[src/rtl/psum_accumulator.sv]
// psum_accumulator
// Accumulates a runtime-programmable number of consecutive signed partial sums
// (K-dimension tiles) from the dot-product adder tree into one saturating
// signed result, presented through a valid/ready output register.
//
// Ports:
//   clk, rst_n       clock, asynchronous active-low reset
//   clear            synchronous flush of the partial group and any pending result
//   num_tiles        psums per group, sampled on the group's first beat (0 acts as 1)
//   in_valid/ready   psum beat handshake; in_ready is combinational from out_ready
//   in_psum          signed partial sum
//   out_valid/ready  result handshake
//   out_acc          signed accumulated result
//   out_sat          sticky saturation flag for the group
//   busy             group in progress or result pending
//
// ACC_W must be >= PSUM_W.
module psum_accumulator #(
    parameter int unsigned PSUM_W = 22,
    parameter int unsigned ACC_W  = 32,
    parameter int unsigned CNT_W  = 8
) (
    input  logic              clk,
    input  logic              rst_n,
    input  logic              clear,
    input  logic [CNT_W-1:0]  num_tiles,
    input  logic              in_valid,
    output logic              in_ready,
    input  logic [PSUM_W-1:0] in_psum,
    output logic              out_valid,
    input  logic              out_ready,
    output logic [ACC_W-1:0]  out_acc,
    output logic              out_sat,
    output logic              busy
);

    localparam int unsigned SUM_W = ACC_W + 1;

    typedef enum logic [1:0] {
        S_IDLE  = 2'd0,
        S_ACCUM = 2'd1,
        S_HOLD  = 2'd2
    } state_e;

    state_e             state_q, state_d;
    logic [ACC_W-1:0]   acc_q, acc_d;
    logic [CNT_W-1:0]   cnt_q, cnt_d;
    logic [CNT_W-1:0]   n_lat_q, n_lat_d;
    logic               sat_q, sat_d;

    logic               accept;
    logic               start;
    logic [SUM_W-1:0]   psum_ext;
    logic [SUM_W-1:0]   sum;
    logic               ovf;
    logic [ACC_W-1:0]   sum_clamped;
    logic [CNT_W-1:0]   n_sel;
    logic [CNT_W-1:0]   cnt_inc;

    // Beat acceptance; clear blocks any beat in its cycle
    assign in_ready = !clear && ((state_q != S_HOLD) || out_ready);
    assign accept   = in_valid && in_ready;

    // Saturating add: one guard bit detects overflow of the ACC_W result
    assign psum_ext    = SUM_W'($signed(in_psum));
    assign sum         = {acc_q[ACC_W-1], acc_q} + psum_ext;
    assign ovf         = sum[ACC_W] != sum[ACC_W-1];
    assign sum_clamped = sum[ACC_W] ? {1'b1, {(ACC_W-1){1'b0}}}
                                    : {1'b0, {(ACC_W-1){1'b1}}};

    assign n_sel   = (num_tiles == '0) ? CNT_W'(1) : num_tiles;
    assign cnt_inc = cnt_q + CNT_W'(1);

    // State and datapath registers
    always_ff @(posedge clk or negedge rst_n) begin
        if (!rst_n) begin
            state_q <= S_IDLE;
            acc_q   <= '0;
            cnt_q   <= '0;
            n_lat_q <= '0;
            sat_q   <= 1'b0;
        end else begin
            state_q <= state_d;
            acc_q   <= acc_d;
            cnt_q   <= cnt_d;
            n_lat_q <= n_lat_d;
            sat_q   <= sat_d;
        end
    end

    // Next-state and datapath update
    always_comb begin
        state_d = state_q;
        acc_d   = acc_q;
        cnt_d   = cnt_q;
        n_lat_d = n_lat_q;
        sat_d   = sat_q;
        start   = 1'b0;

        case (state_q)
            S_IDLE: begin
                start = accept;
            end
            S_ACCUM: begin
                if (accept) begin
                    acc_d = ovf ? sum_clamped : sum[ACC_W-1:0];
                    sat_d = sat_q | ovf;
                    cnt_d = cnt_inc;
                    if (cnt_inc == n_lat_q) begin
                        state_d = S_HOLD;
                    end
                end
            end
            S_HOLD: begin
                // A beat accepted alongside the result handshake opens the next group
                if (out_ready) begin
                    start   = accept;
                    state_d = S_IDLE;
                end
            end
            default: begin
                state_d = S_IDLE;
            end
        endcase

        // First beat of a group: latch length, load accumulator, drop old sat
        if (start) begin
            n_lat_d = n_sel;
            acc_d   = psum_ext[ACC_W-1:0];
            cnt_d   = CNT_W'(1);
            sat_d   = 1'b0;
            state_d = (n_sel == CNT_W'(1)) ? S_HOLD : S_ACCUM;
        end

        if (clear) begin
            state_d = S_IDLE;
            acc_d   = '0;
            cnt_d   = '0;
            sat_d   = 1'b0;
        end
    end

    assign out_valid = (state_q == S_HOLD);
    assign out_acc   = acc_q;
    assign out_sat   = sat_q;
    assign busy      = (state_q != S_IDLE);

endmodule

[config.mk]
export PLATFORM = ihp-sg13g2
export DESIGN_NAME = psum_accumulator
export DESIGN_NICKNAME = d
export VERILOG_FILES = /design/src/rtl/psum_accumulator.sv
export SDC_FILE = /design/constraint.sdc
export NUM_CORES = 1
export LEC_CHECK = 0
export BUFFER_PORTS_ARGS = -buffer_cell sg13g2_buf_2
export CORE_ASPECT_RATIO = 1.75
export CORE_UTILIZATION = 23
export DETAILED_ROUTE_END_ITERATION = 12
export GPL_TIMING_DRIVEN = 0
export HOLD_SLACK_MARGIN = 0.1
export SLEW_MARGIN = 5
export SYNTH_ARGS = -nofsm -noshare
export SYNTH_HDL_FRONTEND = slang
export SYNTH_SLANG_ARGS = --single-unit
[constraint.sdc]
create_clock -name clk -period 2.2 [get_ports clk]
set_input_delay 0.22 -clock clk [delete_from_list [all_inputs] [get_ports clk]]
set_output_delay 0.22 -clock clk [all_outputs]
set_load 0.02 [all_outputs]
==> implementation parameters <==
Parameter                              Value

Status
  Run status    completed

Global route
  Metal4 track demand over resource in global routing    less than 1%
  Global-route usage over all layers    between 6 and 7%
  Global-route Metal2 utilization    17.2%
  Total gr overflow    0
  Wire length of the first global-routing pass    36.2 mm
  Metal3 layer usage reported by global route    approximately 8.1%
  Via count of the first global-routing pass    5,004
  Antenna violations before repair    0
  Global routing's busiest layer    Metal2
  Pin count of the biggest net entering global routing    9

Timing
  Unrepaired setup endpoints after global routing    false
  Worst slew margin relative to its limit    between 80 and 90%
  Number of endpoints failing setup at the final stage    0
  Number of max-fanout violations in the final report    0
  Crit path time final    between 2 and 2.5 ns
  Max-slew violation count    0
  Slew at the pin closest to its max-slew limit    0.381 ns
  Post-route clock skew    0.00593 ns
  Upper clock frequency limit    between 400 and 500 MHz
  Period utilization    between 90% and 100%
  Number of hold violations in the final report    0

Power
  Sw Share    30.8%
  Fraction of power consumed by the clock network    between 10% and 20%
  Net load switching power    977 uW
  Relative contribution of sequential cells to total power    46.8%
  Peak VDD IR    approximately 5800 uV
  Power density over the cells    322 mW/mm^2
  Comb pwr share    about a third
  Total leakage power    1.72 uW
  Internal Pwr Total    2200 uW

Synth
  Top FF cell, synth    dfrbpq_1
  Combinational family with the most area after synthesis    simple AND/OR/NAND/NOR gates
  Area share of and/or/nand/nor cells after synthesis    27.0%
  Count of different cell masters after synthesis    34
  Post-synthesis mux area share    ~3.6%
  Share of the synthesized area in compound gates (AO/OA/AOI/OAI)    between 20% and 30%
  Synthesized netlist net count    slightly above 700
  Number of synthesis warnings    1
  Synthesized flop and latch total    between 50 and 60
  Synthesized instance count    688
  Cell area after technology mapping    about 0.0087 sq mm
  Sequential element share of the synthesized area    between 20 and 30%
  Synthesized area per cell    ~13 sq um
  Xor/xnor share of the synthesized area    6.68%

Clock network
  Clock buffer count from CTS    9
  CTS root buffer    buf_8
  Clock insertion delay at the later pin of the skew report    ~0.18 ns
  Number of clock sinks seen by CTS    ~50
  CTS HTree Levels    3
  TritonCTS clock tree    done
  Worst-path clk slew    ~0.040 ns
  Number of buffers between clock root and the deepest sink    2

Floorplanning
  Core area    ~0.037 sq mm
  Number of top-level design ports    71
  Site row count    67
  Total die area    ~0.053 sq mm
  Num tapcells    0
  Die X-Extent    182 um
  Die Y-Extent    between 200 and 300 um
  Initial core utilization    23.4%

Finish
  Layout Area Growth over Synthesis    13.4%
  Commonest non-fill, non-tap cell in the layout    o21ai_1
  Commonest cells after routing, fill and taps aside    95 x o21ai_1, 90 x buf_1, 70 x buf_2
  Number of fill cells    around 2,700
  End-of-flow core utilization    between 20% and 30%
  Layout cell share with drive strength beyond 1    12.7%
  Sequential Area    roughly 0.0025 sq mm
  Non-filler instance count after layout    804
  Combined area of the multi-input logic cells    around 0.0054 sq mm
  Diode insertion count for antenna repair    0
  Total Nets Final    roughly 840

Run
  Maximum Capacitance Violations    0

Setup path
  Worst Path Arrival    about 2.1 ns
  Max stage delay on crit path    roughly 0.19 ns
  Critical Path Start Type    flop
  Highest fanout seen on the critical path    8
  Cell breakdown of the critical path    buf_2 -> buf_4 -> xor2_1 -> o21ai_1 -> nor4_2 -> a221oi_1 -> or2_1 -> buf_8 -> a221oi_1 -> buf_2 -> and2_1 -> buf_2 -> a221oi_1 -> o21ai_1
  Endpoint class of the critical path    flop
  Number of buffer and inverter stages on the critical path    5
  Critical path class    flop to flop
  Standard cell with the maximum stage delay on the critical path    o21ai_1
  Cell family with the largest share of critical-path delay    compound AO/OA/AOI/OAI gates
  Req. time, crit path    about 2.2 ns

Place
  Count of input and output buffers    53
  DPL Wire Length    about 20 mm
  Cell total after placement    approximately 800
  Final Wtd Congestion    around 0.50

Detailed routing
  Via density per instance    6.81
  Residual antenna-violating net count after detailed routing    0
  Drc violations    0
  Via count of the routed design    roughly 5,500
  First-iteration detailed-routing DRC count    432
  Iteration count of the initial detailed-routing pass    4
  Total wire length after detailed routing    ~25 mm
  Average routed wire per standard cell    30.8 um

Min path
  Class of the worst hold path    input port to flop
[state kept, by name, indices dropped and copies added, names as in the netlist]
signal / count
cnt_q: 8
n_lat_q: 8
state_q: 2
out_acc: 32
out_sat: 1
[final timing paths]
| kind | startpoint | end | slack [ns] | depth (start not counted) |
|---|---|---|---|---|
| min in group asynchronous | rst_n | out_acc[9] | 0.45 | 2 |
| hold reg to reg | out_sat | out_sat | 0.29 | 2 |
| max in group asynchronous | rst_n | n_lat_q[7] | 0.85 | 5 |
| setup / recovery | out_acc[7] | out_acc[15] | 0.11 | 14 |
| setup reg to reg | out_acc[7] | out_acc[15] | 0.11 | 14 |
| hold / removal | num_tiles[1] | n_lat_q[1] | 0.24 | 2 |
[cell usage after synthesis, types with 10 or more instances]
master | n | share of area [%]
a21o_1 | 22 | 3.2
a21oi_1 | 60 | 6.3
a221oi_1 | 14 | 2.3
a22oi_1 | 20 | 2.5
and2_1 | 21 | 2.2
buf_1 | 49 | 4.1
buf_2 | 14 | 1.5
dfrbpq_1 | 51 | 29
inv_1 | 34 | 2.1
mux2_1 | 17 | 3.6
nand2_1 | 53 | 4.4
nand2b_1 | 11 | 1.1
nand3_1 | 28 | 2.9
nand4_1 | 10 | 1.3
nor2_1 | 46 | 3.8
nor2b_1 | 13 | 1.4
nor3_1 | 31 | 3.2
nor4_1 | 11 | 1.4
o21ai_1 | 95 | 9.9
or2_1 | 14 | 1.5
xnor2_1 | 24 | 4.0
xor2_1 | 16 | 2.7
[cell families (layout without fill, tap and decap cells)]
kind of cell / after synthesis / count (layout)
flops: 51 / 51
compound gates: 212 / 212
xor+xnor: 40 / 40
simple gates: 263 / 263
mux: 17 / 17
buf+inv: 105 / 221
[area by class of cell]
class / count / share of cell area, %
inverter: 34 / 1.88
timing repair buffer: 102 / 9.10
buffer: 71 / 6.54
clock buffer: 9 / 2.15
multi-input combinational: 532 / 54.7
clock inverter: 5 / 0.276
sequential: 51 / 25.4
[layer usage]
layer | share of wire, % | wire length (um) | up-vias
Metal4 | 8.2 | 2040 | 0
Metal3 | 38 | 9310 | 261
Metal2 | 54 | 13400 | 2548
Metal1 | - | - | 2664
Metal5 | 0 | 0 | -
[power by group through the flow]
| stage | clock (uW) | sequential [uW] | combinational, uW |
|---|---|---|---|
| floorplan | 0 | 1530 | 711 |
| finish | 576 | 1490 | 1110 |
| global route | 625 | 1500 | 1220 |
| CTS | 589 | 1490 | 1080 |
| detailed placement | 0 | 1500 | 1080 |
| global placement | 0 | 1500 | 1030 |
[metrics by stage]
stage / power, uW / setup TNS, ns / setup slack (ns) / hold WS (ns) / instance area (sq um)
floorplan: 2250 / 0 / 0.313 / 0.270 / 8690
global placement: 2530 / -0.132 / -0.0725 / 0.281 / 9170
detailed placement: 2580 / -2.33 / -0.196 / 0.286 / 9430
CTS: 3160 / 0 / 0.0142 / 0.226 / 9700
global route: 3340 / 0 / 0.00138 / 0.218 / 9850
finish: 3180 / 0 / 0.114 / 0.240 / 9850
[timing repair]
item | in CTS | in global routing
endpoints found under the hold margin | 0 | 0
hold buffers | 0 | 0
gates resized for setup | 3 | 11
endpoints found under the setup margin | 17 | 25
pin swaps | 1 | 8
setup buffers | 2 | 11
(Power assumes the default switching activity.)
